[src/rtl/dmem_uart_dumper_pkg.sv]
// rtl/dmem_uart_dumper_pkg.sv - shared state encodings and UART line constants for the memory dumper
package dmem_uart_dumper_pkg;

   typedef enum logic [2:0] {
      DMP_IDLE,
      DMP_READ,
      DMP_WAIT,
      DMP_START,
      DMP_DATA,
      DMP_STOP,
      DMP_DONE
   } dmp_state_t;

   localparam logic UART_IDLE_LVL = 1'b1;

endpackage

[src/rtl/dmem_uart_dumper_btn_debouncer.sv]
// rtl/dmem_uart_dumper_btn_debouncer.sv - button synchroniser, debounce filter and rising-edge pulse
module btn_debouncer #(
   parameter int DEBOUNCE_CLKS = 1000
) (
   input  logic i_clk,
   input  logic i_rst_n,
   input  logic i_btn,
   output logic o_press_pulse
);

   localparam int CW = $clog2(DEBOUNCE_CLKS + 1);

   logic          sync_1;
   logic          sync_2;
   logic          stable;
   logic          stable_d;
   logic [CW-1:0] cnt;

   // stable only follows sync_2 after it has differed for DEBOUNCE_CLKS consecutive clocks
   always_ff @(posedge i_clk or negedge i_rst_n) begin
      if (!i_rst_n) begin
         sync_1   <= 1'b0;
         sync_2   <= 1'b0;
         stable   <= 1'b0;
         stable_d <= 1'b0;
         cnt      <= '0;
      end else begin
         sync_1   <= i_btn;
         sync_2   <= sync_1;
         stable_d <= stable;
         if (sync_2 == stable) begin
            cnt <= '0;
         end else if (cnt == CW'(DEBOUNCE_CLKS - 1)) begin
            stable <= sync_2;
            cnt    <= '0;
         end else begin
            cnt <= cnt + 1'b1;
         end
      end
   end

   assign o_press_pulse = stable & ~stable_d;

endmodule

[src/rtl/dmem_uart_dumper.sv]
// rtl/dmem_uart_dumper.sv - reads data memory top-down on a button press and sends each byte as 8N1 UART
module dmem_uart_dumper
   import dmem_uart_dumper_pkg::*;
#(
   parameter int CLKS_PER_BIT  = 868,
   parameter int ADDR_W        = 10,
   parameter int DUMP_BYTES    = 4,
   parameter int DEBOUNCE_CLKS = 1000
) (
   input  logic              i_clk,
   input  logic              i_rst_n,
   input  logic              i_btn_dump,
   output logic              o_mem_rd_en,
   output logic [ADDR_W-1:0] o_mem_addr,
   input  logic [7:0]        i_mem_rdata,
   output logic              o_tx,
   output logic              o_busy,
   output logic              o_done
);

   localparam int BW = $clog2(CLKS_PER_BIT);

   dmp_state_t        state;
   dmp_state_t        state_nx;
   logic [ADDR_W-1:0] idx;
   logic [BW-1:0]     baud_cnt;
   logic [2:0]        bit_cnt;
   logic [7:0]        shreg;
   logic              tx_q;
   logic              tx_nx;
   logic              press;
   logic              baud_end;

   btn_debouncer #(.DEBOUNCE_CLKS(DEBOUNCE_CLKS)) u_btn (
      .i_clk         (i_clk),
      .i_rst_n       (i_rst_n),
      .i_btn         (i_btn_dump),
      .o_press_pulse (press)
   );

   assign baud_end = (baud_cnt == BW'(CLKS_PER_BIT - 1));

   always_comb begin
      state_nx = state;
      tx_nx    = UART_IDLE_LVL;
      case (state)
         DMP_IDLE:  if (press) state_nx = DMP_READ;
         DMP_READ:  state_nx = DMP_WAIT;
         DMP_WAIT:  state_nx = DMP_START;
         DMP_START: if (baud_end) state_nx = DMP_DATA;
         DMP_DATA:  if (baud_end && bit_cnt == 3'd7) state_nx = DMP_STOP;
         DMP_STOP:  if (baud_end) state_nx = (idx == '0) ? DMP_DONE : DMP_READ;
         DMP_DONE:  state_nx = DMP_IDLE;
         default:   state_nx = DMP_IDLE;
      endcase
      // tx is registered from the next state so the line changes exactly on state boundaries
      case (state_nx)
         DMP_START: tx_nx = 1'b0;
         DMP_DATA:  tx_nx = (state == DMP_DATA && baud_end) ? shreg[1] : shreg[0];
         default:   tx_nx = UART_IDLE_LVL;
      endcase
   end

   always_ff @(posedge i_clk or negedge i_rst_n) begin
      if (!i_rst_n) begin
         state    <= DMP_IDLE;
         idx      <= '0;
         baud_cnt <= '0;
         bit_cnt  <= '0;
         shreg    <= '0;
         tx_q     <= UART_IDLE_LVL;
      end else begin
         state <= state_nx;
         tx_q  <= tx_nx;
         if (state == DMP_IDLE && press) begin
            idx <= ADDR_W'(DUMP_BYTES - 1);
         end else if (state == DMP_STOP && baud_end && idx != '0) begin
            idx <= idx - 1'b1;
         end
         if (state == DMP_WAIT) begin
            shreg <= i_mem_rdata;
         end else if (state == DMP_DATA && baud_end) begin
            shreg <= {1'b0, shreg[7:1]};
         end
         if (state inside {DMP_START, DMP_DATA, DMP_STOP} && !baud_end) begin
            baud_cnt <= baud_cnt + 1'b1;
         end else begin
            baud_cnt <= '0;
         end
         if (state == DMP_DATA) begin
            if (baud_end) bit_cnt <= bit_cnt + 1'b1;
         end else begin
            bit_cnt <= '0;
         end
      end
   end

   assign o_mem_rd_en = (state == DMP_READ);
   assign o_mem_addr  = o_mem_rd_en ? idx : '0;
   assign o_tx        = tx_q;
   assign o_busy      = (state != DMP_IDLE) && (state != DMP_DONE);
   assign o_done      = (state == DMP_DONE);

endmodule

[config.mk]
export PLATFORM = ihp-sg13g2
export DESIGN_NAME = dmem_uart_dumper
export DESIGN_NICKNAME = d
export VERILOG_FILES = /design/src/rtl/dmem_uart_dumper_pkg.sv /design/src/rtl/dmem_uart_dumper_btn_debouncer.sv /design/src/rtl/dmem_uart_dumper.sv
export SDC_FILE = /design/constraint.sdc
export NUM_CORES = 1
export LEC_CHECK = 0
export BUFFER_PORTS_ARGS = -buffer_cell sg13g2_buf_2
export CAP_MARGIN = 20
export CORE_ASPECT_RATIO = 1.2
export CORE_MARGIN = 22
export CORE_UTILIZATION = 62
export DETAILED_ROUTE_END_ITERATION = 8
export MAX_ROUTING_LAYER = Metal4
export PLACE_DENSITY_LB_ADDON = 0.08
export SYNTH_ARGS = -nofsm -noshare
export SYNTH_HDL_FRONTEND = slang
export SYNTH_SLANG_ARGS = --single-unit
[constraint.sdc]
create_clock -name i_clk -period 2.1 [get_ports i_clk]
set_clock_uncertainty 0.15 [all_clocks]
set_input_delay 0.42 -clock i_clk [delete_from_list [all_inputs] [get_ports i_clk]]
set_output_delay 0.42 -clock i_clk [all_outputs]
set_load 0.01 [all_outputs]
==> results of run 1 <==
==> worst paths after layout <==
path | to | slack [ns] | depth (start not counted)
worst max-delay path | o_mem_addr[7] | 0.24 | 5
worst min-delay path | u_btn.sync_2$_DFF_PN0_ | 0.05 | 0
worst max register to register | idx[4]$_DFFE_PN0P_ | 0.48 | 5
worst min register to register | u_btn.sync_2$_DFF_PN0_ | 0.05 | 0
max in group asynchronous | idx[1]$_DFFE_PN0P_ | 1.11 | 3
min in group asynchronous | shreg[5]$_DFFE_PN0P_ | 0.22 | 1
==> registers in the layout, summed over array words and instances, names as in the netlist <==
name            cells
baud_cnt           10
bit_cnt             3
idx                10
o_tx                1
shreg               8
state               3
u_btn.cnt          10
u_btn.stable        1
u_btn.stable_d      1
u_btn.sync_1        1
u_btn.sync_2        1
==> area by class of cell <==
| cell class | instances | area, um2 |
|---|---|---|
| multi-input cells | 173 | 1850 |
| clock inverters | 7 | 38.1 |
| inverters | 6 | 32.7 |
| fillers | 286 | 1830 |
| clock buffers | 9 | 131 |
| flip-flops and latches | 49 | 2400 |
| repair buffers | 37 | 312 |
==> where the power goes <==
| group | switching, mW | internal, mW |
|---|---|---|
| combinational | 0.0167 | 0.00997 |
| clock | 0.201 | 0.168 |
| sequential | 0.00358 | 1.26 |
==> layer usage <==
metal   wire length [um]  vias up  global-route usage
Metal5                 0        -                   -
Metal4               123        0                   0
Metal3              2720       22              0.0876
Metal2              3580      722               0.157
Metal1                 -      921                   -
==> cell usage in the layout, fill, tap and decap left out, drive strengths merged, types with 4 or more instances in the layout <==
master,synthesis,layout
buf,4,46
nor3,6,6
nand3b,5,5
nand2b,4,4
o21ai,4,4
nand3,9,9
nand2,22,22
nor4,6,6
and2,14,14
a21oi,7,7
nor2,35,35
dfrbpq,49,49
mux2,15,15
xnor2,13,13
xor2,14,14
nand4,5,5
inv,6,13
==> worst reg2reg max path, delay by kind of cell (launching register included) <==
| family | cells | stage delay (ns) |
|---|---|---|
| AND/OR/NAND/NOR | 4 | 1.00 |
| XOR/XNOR | 1 | 0.14 |
| flip-flops | 1 | 0.22 |
==> through the flow <==
stage	cell area, um2	hold slack (ns)
global placement	4600	0.0352
floorplan	4310	0.0336
finish	4760	0.0474
global route	4760	0.0502
CTS	4760	0.0492
detailed placement	4600	0.0369
==> cells by family after synthesis <==
kind of cell / Yosys count / share of synthesized area
AO/OA/AOI/OAI: 15 / 0.0349
buffers and inverters: 10 / 0.0143
XOR/XNOR: 27 / 0.0909
flip-flops: 49 / 0.557
multiplexers: 15 / 0.0631
AND/OR/NAND/NOR: 116 / 0.240
==> load_flow_metrics.sql, run 1 <==
INSERT INTO impl_metrics (metric_group, metric, value, unit) VALUES
('worst_setup_path', 'cp-startpoint', 'state[0]$_DFF_PN0_', ''),
('worst_setup_path', 'crit_chain', 'inv_1, nor3_1, buf_1, and2_1, buf_2', ''),
('floorplan', 'initial_utilization', '0.654', ''),
('timing', 'post-route-min-period', '1.86', 'ns'),
('synthesis', 'synth.top_cells.by_count', '49 x dfrbpq_1, 35 x nor2_1, 21 x nand2_1', ''),
('synthesis', 'ys_warn_count', '1', ''),
('placement', 'final_weighted_congestion_of_routability_driven_global_placement', '0.621', ''),
('synthesis', 'ys_top_cells_by_area', 'dfrbpq_1 56%, mux2_1 6.3%, nor2_1 5.9%, xor2_1 4.7%, xnor2_1 4.4%', ''),
('clock_tree', 'tritoncts_clock_tree', 'done', ''),
('clock_tree', 'cts_num_sinks', '49', ''),
('worst_setup_path', 'rr_startpoint', 'baud_cnt[5]$_DFF_PN0_', ''),
('clock_tree', 'cts-root-buf', 'buf_4', ''),
('synthesis', 'synthesis_stage_register_bit_count', '49', ''),
('final_layout', 'final_nets', '287', ''),
('power_and_ir_drop', 'ir_worst_vdd', '2.19', 'mV'),
('placement', 'hpwlAfterDp', '4.87', 'mm'),
('timing', 'timing.final.ws_setup', '0.237', 'ns'),
('floorplan', 'dieHeight', '135', 'um'),
('route', 'via_per_inst', '5.93', ''),
('synthesis', 'ys_seq_area_frac', '0.557', ''),
('clock_tree', 'ctsHtreeMaxLevel', '3', ''),
('grt', 'grt.total_usage', '0.0821', ''),
('floorplan', 'rows', '23', ''),
('synthesis', 'syn_area', '4310', 'um2'),
('min_path', 'hp-class', 'flop to flop', ''),
('power_and_ir_drop', 'design_power_total', '1.66', 'mW'),
('placement', 'dpl_worst_slack', '0.486', 'ns'),
('floorplan', 'design.die.area', '16300', 'um2'),
('timing', 'fin_crit_sh', '0.887', ''),
('clock_tree', 'worst_setup_hold_path_clk_slew', '0.05', 'ns'),
('clock_tree', 'post_cts_resize_count', '0', ''),
('timing', 'setup_viol', '0', ''),
('worst_setup_path', 'worstSetupPathType', 'flop to output port', ''),
('run', 'max_cap_violations', '0', ''),
('route', 'detail-route-antenna-nets', '0', ''),
('final_layout', 'finalNonFillerCells', '281', ''),
('timing', 'timing_hold_violations_final', '0', ''),
('floorplan', 'top_level_ports', '25', ''),
('clock_tree', 'cts_setup_buffers', '0', ''),
('route', 'avgRoutedWirePerCell', '22.9', 'um'),
('placement', 'io_buffers', '24', ''),
('outcome', 'status', 'finished, final reports clean', ''),
('grt', 'grt_pass1_wl', '10.6', 'mm'),
('timing', 'fmax', '537', 'MHz'),
('grt', 'antenna_found_initial', '0', ''),
('worst_setup_path', 'crit_path_start_kind', 'flop', ''),
('final_layout', 'layout-drive-gt1-share', '0.132', ''),
('grt', 'globalRoute.totalOverflow', '0', ''),
('worst_setup_path', 'worstPathArrival', '1.29', 'ns'),
('worst_setup_path', 'critical_path.n_buffers_inverters', '3', ''),
('timing', 'max-slew-margin-rel', '0.813', ''),
('timing', 'tightestPinTransition', '0.468', 'ns'),
('route', 'via_count', '1665', ''),
('synthesis', 'post-synth-top-count-cell', 'dfrbpq_1', ''),
('synthesis', 'average_footprint_of_a_synthesized_cell', '18.6', 'um2'),
('synthesis', 'post_synth_inst_count', '232', ''),
('final_layout', 'syn_to_final_growth', '10.5', '%'),
('worst_setup_path', 'critical_path.max_stage_delay', '0.26', 'ns'),
('clock_tree', 'clk_latency', '0.23', 'ns'),
('timing', 'rsz0062_at_grt', 'false', ''),
('min_path', 'hold_path.startpoint', 'u_btn.sync_1$_DFF_PN0_', ''),
('synthesis', 'syn_nets', '243', ''),
('grt', 'first_global_vias', '1750', ''),
('timing', 'pins_over_their_fanout_limit', '0', ''),
('route', 'drt-total-wl', '6.43', 'mm'),
('synthesis', 'synth.top_cell.area_share', '0.557', ''),
('power_and_ir_drop', 'static-leakage-power', '139', 'nW'),
('floorplan', 'floorplan.core_area', '6590', 'um2'),
('worst_setup_path', 'timing.critical_path.max_delay_family', 'buffers and inverters', ''),
('route', 'first_pass_iters', '4', ''),
('route', 'initialDrtViolationCount', '97', '');
Note: power is estimated with default switching activity, not from simulation.
==> run 2: changes to the inputs <==
--- a/config.mk
+++ b/config.mk
@@ -7,9 +7,11 @@
 export LEC_CHECK = 0
 export BUFFER_PORTS_ARGS = -buffer_cell sg13g2_buf_2
 export CAP_MARGIN = 20
+export CELL_PAD_IN_SITES_DETAIL_PLACEMENT = 1
+export CELL_PAD_IN_SITES_GLOBAL_PLACEMENT = 1
 export CORE_ASPECT_RATIO = 1.2
 export CORE_MARGIN = 22
-export CORE_UTILIZATION = 62
+export CORE_UTILIZATION = 51
 export DETAILED_ROUTE_END_ITERATION = 8
 export MAX_ROUTING_LAYER = Metal4
 export PLACE_DENSITY_LB_ADDON = 0.08
==> run 2 against run 1 <==
Clock power increased by 2%. Worst hold slack about the same. Maximum frequency increased by 3.5%. Register-to-register slack improved by 0.12 ns. Power increased by 0.57%. Sequential power about the same. Critical endpoint unchanged. Largest power group unchanged.
==> load_flow_metrics.sql, run 2 (synthesis results as in run 1) <==
INSERT INTO impl_metrics (metric_group, metric, value, unit) VALUES
('worst_setup_path', 'worstSetupPathType', 'flop to output port', ''),
('power_and_ir_drop', 'power_density', '349', 'nW/um2'),
('final_layout', 'final_nets', '289', ''),
('run', 'max_cap_violations', '0', ''),
('worst_setup_path', 'crit_path_end_kind', 'output port', ''),
('route', 'first_pass_iters', '4', ''),
('worst_setup_path', 'worstPathArrival', '1.23', 'ns'),
('route', 'drt-total-wl', '6.71', 'mm'),
('floorplan', 'die_width', '128', 'um'),
('placement', 'dpl_worst_slack', '0.537', 'ns'),
('route', 'detail-route-antenna-nets', '0', ''),
('clock_tree', 'hold_buffers', '0', ''),
('floorplan', 'design.die.area', '18500', 'um2'),
('floorplan', 'initial_utilization', '0.525', ''),
('worst_setup_path', 'reg2reg_setup_slack', '0.60', 'ns'),
('power_and_ir_drop', 'static-leakage-power', '207', 'nW'),
('min_path', 'hp-class', 'flop to flop', ''),
('timing', 'timing_hold_violations_final', '0', ''),
('final_layout', 'layout.cells.most_common', 'dfrbpq_1', ''),
('worst_setup_path', 'cp_data_required_time', '1.53', 'ns'),
('power_and_ir_drop', 'switching_share', '0.138', ''),
('clock_tree', 'largest_buffer_count_on_any_clock_path', '2', ''),
('route', 'via_per_inst', '5.85', ''),
('worst_setup_path', 'rr_startpoint', 'baud_cnt[5]$_DFF_PN0_', ''),
('grt', 'grt_start_max_net_pins', '9', ''),
('clock_tree', 'numCtsBuffers', '9', ''),
('worst_setup_path', 'cp-startpoint', 'state[0]$_DFF_PN0_', ''),
('grt', 'grt_pass1_wl', '10.9', 'mm'),
('worst_setup_path', 'critical_path.n_buffers_inverters', '3', ''),
('route', 'initialDrtViolationCount', '67', ''),
('grt', 'globalRoute.totalOverflow', '0', ''),
('timing', 'timing.final.ws_setup', '0.300', 'ns'),
('worst_setup_path', 'critical_path.slowest_cell', 'dfrbpq_1', ''),
('power_and_ir_drop', 'combinationalPowerShare', '0.016', ''),
('timing', 'slew_violations', '0', ''),
('power_and_ir_drop', 'ir_worst_vdd', '2.39', 'mV'),
('power_and_ir_drop', 'power.share.clock', '0.226', ''),
('floorplan', 'floorplan.core_area', '8210', 'um2'),
('power_and_ir_drop', 'p_int', '1.44', 'mW'),
('min_path', 'hold_path.startpoint', 'u_btn.sync_1$_DFF_PN0_', ''),
('timing', 'rsz0062_at_grt', 'false', ''),
('timing', 'post-route-min-period', '1.80', 'ns'),
('power_and_ir_drop', 'p_sw', '0.230', 'mW'),
('floorplan', 'rows', '26', ''),
('floorplan', 'dieHeight', '145', 'um'),
('final_layout', 'layout-drive-gt1-share', '0.134', ''),
('final_layout', 'layout.cells.most_common_list', '49 x dfrbpq_1, 35 x nor2_1, 25 x buf_2, 21 x nand2_1, 15 x mux2_1', ''),
('final_layout', 'syn_to_final_growth', '10.9', '%'),
('placement', 'io_buffers', '24', ''),
('power_and_ir_drop', 'design_power_total', '1.67', 'mW'),
('route', 'avgRoutedWirePerCell', '23.7', 'um'),
('route', 'drc', '0', ''),
('floorplan', 'tapCellCount', '0', ''),
('placement', 'final_weighted_congestion_of_routability_driven_global_placement', '0.608', ''),
('floorplan', 'top_level_ports', '25', ''),
('timing', 'tightestPinTransition', '0.389', 'ns'),
('grt', 'first_global_vias', '1809', ''),
('worst_setup_path', 'critical_path_peak_fanout', '8', ''),
('clock_tree', 'worst_setup_hold_path_clk_slew', '0.05', 'ns'),
('grt', 'grt.total_usage', '0.0716', ''),
('clock_tree', 'clk_latency', '0.23', 'ns'),
('clock_tree', 'post_cts_resize_count', '0', ''),
('outcome', 'status', 'finished, final reports clean', ''),
('worst_setup_path', 'timing.critical_path.max_delay_family', 'buffers and inverters', ''),
('timing', 'fin_crit_sh', '0.857', ''),
('timing', 'max-slew-margin-rel', '0.845', ''),
('timing', 'setup_viol', '0', ''),
('worst_setup_path', 'crit_chain', 'inv_1, nor3_1, buf_1, and2_1, buf_2', ''),
('final_layout', 'top_regs', 'baud_cnt (10), idx (10), u_btn.cnt (10)', ''),
('clock_tree', 'tritoncts_clock_tree', 'done', ''),
('worst_setup_path', 'critical_path.max_stage_delay', '0.25', 'ns'),
('timing', 'total_negative_slack_for_setup_checks', '0', 'ns'),
('placement', 'hpwlAfterDp', '5.08', 'mm'),
('final_layout', 'num_antenna_cells', '0', ''),
('timing', 'fmax', '556', 'MHz'),
('clock_tree', 'ctsHtreeMaxLevel', '3', ''),
('grt', 'antenna_found_initial', '0', ''),
('clock_tree', 'cts_num_sinks', '49', ''),
('clock_tree', 'cts-root-buf', 'buf_4', ''),
('clock_tree', 'cts_setup_buffers', '0', ''),
('timing', 'pins_over_their_fanout_limit', '0', ''),
('route', 'via_count', '1656', ''),
('power_and_ir_drop', 'share_seq_of_total_power', '0.757', ''),
('worst_setup_path', 'crit_path_start_kind', 'flop', '');
[run 2: cell count changes in the layout (fill, tap and decap cells not counted), sizes merged]
| cell | change |
|---|---|
| buf | +2 |
[run 2: path summary, 6_finish.rpt]
kind,end,depth (start not counted)
worst max-delay path,o_mem_addr[7],5
worst min-delay path,u_btn.sync_2$_DFF_PN0_,0
worst max register to register,o_tx$_DFF_PN1_,5
worst min register to register,u_btn.sync_2$_DFF_PN0_,0
max in group asynchronous,bit_cnt[1]$_DFFE_PN0P_,3
min in group asynchronous,state[2]$_DFF_PN0_,1
[run 2: final cells by class]
type	count	area, um2
fillers	536	3430
flip-flops and latches	49	2400
multi-input cells	173	1850
repair buffers	39	328
clock buffers	9	131
clock inverters	7	38.1
inverters	6	32.7
[run 2: through the flow]
| stage | util | hold WS [ns] | cell area (um2) | instances |
|---|---|---|---|---|
| after floorplan | - | 0.0336 | 4310 | 232 |
| after global placement | 0.562 | 0.0366 | 4610 | 267 |
| after detailed placement | 0.562 | 0.0405 | 4610 | 267 |
| after CTS | 0.582 | 0.0514 | 4780 | 283 |
| after global routing | 0.582 | 0.0560 | 4780 | 283 |
| final | 0.582 | 0.0469 | 4780 | 283 |
[run 2: worst reg2reg max path, stage by stage, from the launching register on]
cell and delay (ns):
dfrbpq_1 0.22, nand4_1 0.25, or3_2 0.27, or2_1 0.13, a221oi_1 0.20, a21o_1 0.15
[run 2: layer usage]
metal   wire [um]  global-route usage  vias up
Metal5          0                   -        -
Metal3       2800              0.0772       10
Metal1          -                   -      922
Metal2       3840               0.136      724
Metal4         65                   0        0
[run 2: power groups by stage]
stage	Sequential, mW	Clock (mW)	Combinational, mW
finish	1.26	0.377	0.0275
global route	1.26	0.421	0.0307
CTS	1.26	0.394	0.0281
detailed placement	1.28	0	0.0281
global placement	1.28	0	0.0270
floorplan	1.28	0	0.00568
==> run 3: changes to the inputs <==
==> constraint.sdc (replaced) <==
create_clock -name i_clk -period 2.1 [get_ports i_clk]
set_clock_uncertainty 0.15 [all_clocks]
set_input_delay 0.21 -clock i_clk [delete_from_list [all_inputs] [get_ports i_clk]]
set_output_delay 0.21 -clock i_clk [all_outputs]
set_load 0.01 [all_outputs]
==> run 3 against run 2 <==
Via count is 2.8% higher. Worst hold slack worse by 0.024 ns. Critical path depth stayed put. Combinational power is 8.0% higher. Clock-buffer cell count stayed put. Die area stayed put. Routed wire length is 3.6% higher. Clock power is 1% lower. Sequential power hardly changed. Sequential share of layout area is 0.32 points lower. Largest cell class unchanged. Setup slack better by 0.083 ns.
==> load_flow_metrics.sql, run 3 (synthesis results as in run 1) <==
INSERT INTO impl_metrics (metric_group, metric, value, unit) VALUES
('timing', 'rsz0062_at_grt', 'false', ''),
('grt', 'antenna_found_initial', '0', ''),
('worst_setup_path', 'worstSetupPathType', 'flop to output port', ''),
('final_layout', 'final_design_area_no_fill', '4810', 'um2'),
('floorplan', 'top_level_ports', '25', ''),
('grt', 'grt.total_usage', '0.0751', ''),
('worst_setup_path', 'crit_path_start_kind', 'flop', ''),
('clock_tree', 'largest_buffer_count_on_any_clock_path', '2', ''),
('timing', 'setup_viol', '0', ''),
('route', 'detail-route-antenna-nets', '0', ''),
('clock_tree', 'numCtsBuffers', '9', ''),
('clock_tree', 'tritoncts_clock_tree', 'done', ''),
('min_path', 'hold-path-cell-count', '2', ''),
('worst_setup_path', 'rr_startpoint', 'baud_cnt[7]$_DFF_PN0_', ''),
('outcome', 'status', 'finished, final reports clean', ''),
('grt', 'grt_pass1_wl', '11.4', 'mm'),
('route', 'initialDrtViolationCount', '85', ''),
('final_layout', 'post_route_core_utilization', '0.586', ''),
('clock_tree', 'cts_setup_buffers', '0', ''),
('worst_setup_path', 'cp-startpoint', 'state[0]$_DFF_PN0_', ''),
('worst_setup_path', 'cp_data_required_time', '1.74', 'ns'),
('route', 'drc', '0', ''),
('power_and_ir_drop', 'static-leakage-power', '203', 'nW'),
('worst_setup_path', 'worstPathArrival', '1.36', 'ns'),
('floorplan', 'floorplan.core_area', '8210', 'um2'),
('run', 'max_cap_violations', '0', ''),
('power_and_ir_drop', 'ir_worst_vdd', '3.05', 'mV'),
('power_and_ir_drop', 'design_power_total', '1.66', 'mW'),
('timing', 'pins_over_their_fanout_limit', '0', ''),
('floorplan', 'rows', '26', ''),
('route', 'avgRoutedWirePerCell', '24.4', 'um'),
('final_layout', 'layout.cells.most_common_list', '49 x dfrbpq_1, 35 x nor2_1, 24 x buf_2, 21 x nand2_1', ''),
('timing', 'post-route-min-period', '1.72', 'ns'),
('route', 'via_count', '1702', ''),
('floorplan', 'design.die.area', '18500', 'um2'),
('clock_tree', 'cts-root-buf', 'buf_4', ''),
('min_path', 'hp-class', 'input pin to flop', ''),
('route', 'first_pass_iters', '4', ''),
('worst_setup_path', 'crit_path_end_kind', 'output port', ''),
('floorplan', 'dieHeight', '145', 'um'),
('route', 'drt-total-wl', '6.95', 'mm'),
('grt', 'first_global_vias', '1854', ''),
('clock_tree', 'worst_setup_hold_path_clk_slew', '0.05', 'ns'),
('worst_setup_path', 'critical_path_peak_fanout', '7', ''),
('timing', 'timing_hold_violations_final', '0', ''),
('placement', 'final_weighted_congestion_of_routability_driven_global_placement', '0.607', ''),
('timing', 'fmax', '582', 'MHz'),
('placement', 'post_dp_cell_area', '4610', 'um2'),
('power_and_ir_drop', 'power_density', '346', 'nW/um2'),
('timing', 'slew_violations', '0', ''),
('timing', 'total_negative_slack_for_setup_checks', '0', 'ns'),
('clock_tree', 'clk_latency', '0.22', 'ns'),
('timing', 'max-slew-margin-rel', '0.838', ''),
('timing', 'tightestPinTransition', '0.406', 'ns'),
('worst_setup_path', 'worstRegToRegCells', '5', ''),
('final_layout', 'layout-drive-gt1-share', '0.130', ''),
('worst_setup_path', 'rr_endpoint', 'idx[4]$_DFFE_PN0P_', ''),
('placement', 'hpwlAfterDp', '5.25', 'mm'),
('final_layout', 'top_regs', 'baud_cnt (10), idx (10), u_btn.cnt (10)', ''),
('placement', 'io_buffers', '24', ''),
('grt', 'globalRoute.totalOverflow', '0', ''),
('worst_setup_path', 'worst_setup_path_endpoint', 'o_mem_addr[8]', ''),
('clock_tree', 'ctsHtreeMaxLevel', '3', ''),
('clock_tree', 'cts_num_sinks', '49', ''),
('final_layout', 'num_antenna_cells', '0', ''),
('worst_setup_path', 'reg2reg_setup_slack', '0.55', 'ns'),
('floorplan', 'initial_utilization', '0.525', ''),
('floorplan', 'tapCellCount', '0', ''),
('final_layout', 'layout.cells.most_common', 'dfrbpq_1', ''),
('floorplan', 'die_width', '128', 'um'),
('grt', 'grt_start_max_net_pins', '9', ''),
('route', 'via_per_inst', '5.97', ''),
('timing', 'fin_crit_sh', '0.818', ''),
('final_layout', 'syn_to_final_growth', '11.6', '%'),
('final_layout', 'final_nets', '291', '');
-- run 3: cell types whose count changed in the layout (fill, tap and decap cells not counted) --
cell	previous run	this run
dlygate4sd3_1	0	2
buf_1	14	15
buf_2	25	24
-- run 3: repair_timing --
item                                   in CTS  in global routing
endpoints found under the hold margin       2                  0
resized for setup                           0                  0
hold buffers                                2                  0
-- run 3: power breakdown --
group	switching [mW]	internal, mW	total [mW]
combinational	0.0175	0.0122	0.0297
clock	0.204	0.168	0.372
sequential	0.00376	1.26	1.26
total	0.225	1.44	1.66
-- run 3: layout make-up --
class | instances | area [um2]
sequential | 49 | 2400
inverter | 6 | 32.7
timing repair buffer | 41 | 359
fill | 548 | 3400
clock inverter | 7 | 38.1
clock buffer | 9 | 131
multi-input combinational | 173 | 1850
-- run 3: how the worst min path moves through the flow --
stage / startpoint / end / slack [ns]
after floorplan: u_btn.sync_1$_DFF_PN0_ / u_btn.sync_2$_DFF_PN0_ / 0.03
after global placement: u_btn.sync_1$_DFF_PN0_ / u_btn.sync_2$_DFF_PN0_ / 0.04
after detailed placement: u_btn.sync_1$_DFF_PN0_ / u_btn.sync_2$_DFF_PN0_ / 0.04
after CTS: i_mem_rdata[3] / shreg[3]$_DFFE_PN0P_ / 0.01
after global routing: i_mem_rdata[3] / shreg[3]$_DFFE_PN0P_ / 0.001
final: i_mem_rdata[3] / shreg[3]$_DFFE_PN0P_ / 0.02
-- run 3: metrics by stage --
step | worst slack (ns) | instances | hold WS (ns)
finish | 0.383 | 285 | 0.0230
detailed placement | 0.559 | 267 | 0.0361
global placement | 0.578 | 267 | 0.0355
floorplan | 0.733 | 232 | 0.0336
CTS | 0.366 | 285 | 0.0140
global route | 0.206 | 285 | 0.00131
-- run 3: layer usage --
| metal | up-vias | GRT usage | routed length [um] |
|---|---|---|---|
| Metal1 | 933 | - | - |
| Metal2 | 756 | 0.145 | 4080 |
| Metal3 | 13 | 0.0790 | 2790 |
| Metal4 | 0 | 0 | 76 |
| Metal5 | - | - | 0 |
-- run 3: worst max-delay path, stage by stage, from the launching register on --
cell and delay (ns):
dfrbpq_1 0.26, inv_1 0.15, nor3_1 0.30, buf_1 0.22, and2_1 0.12, buf_2 0.08
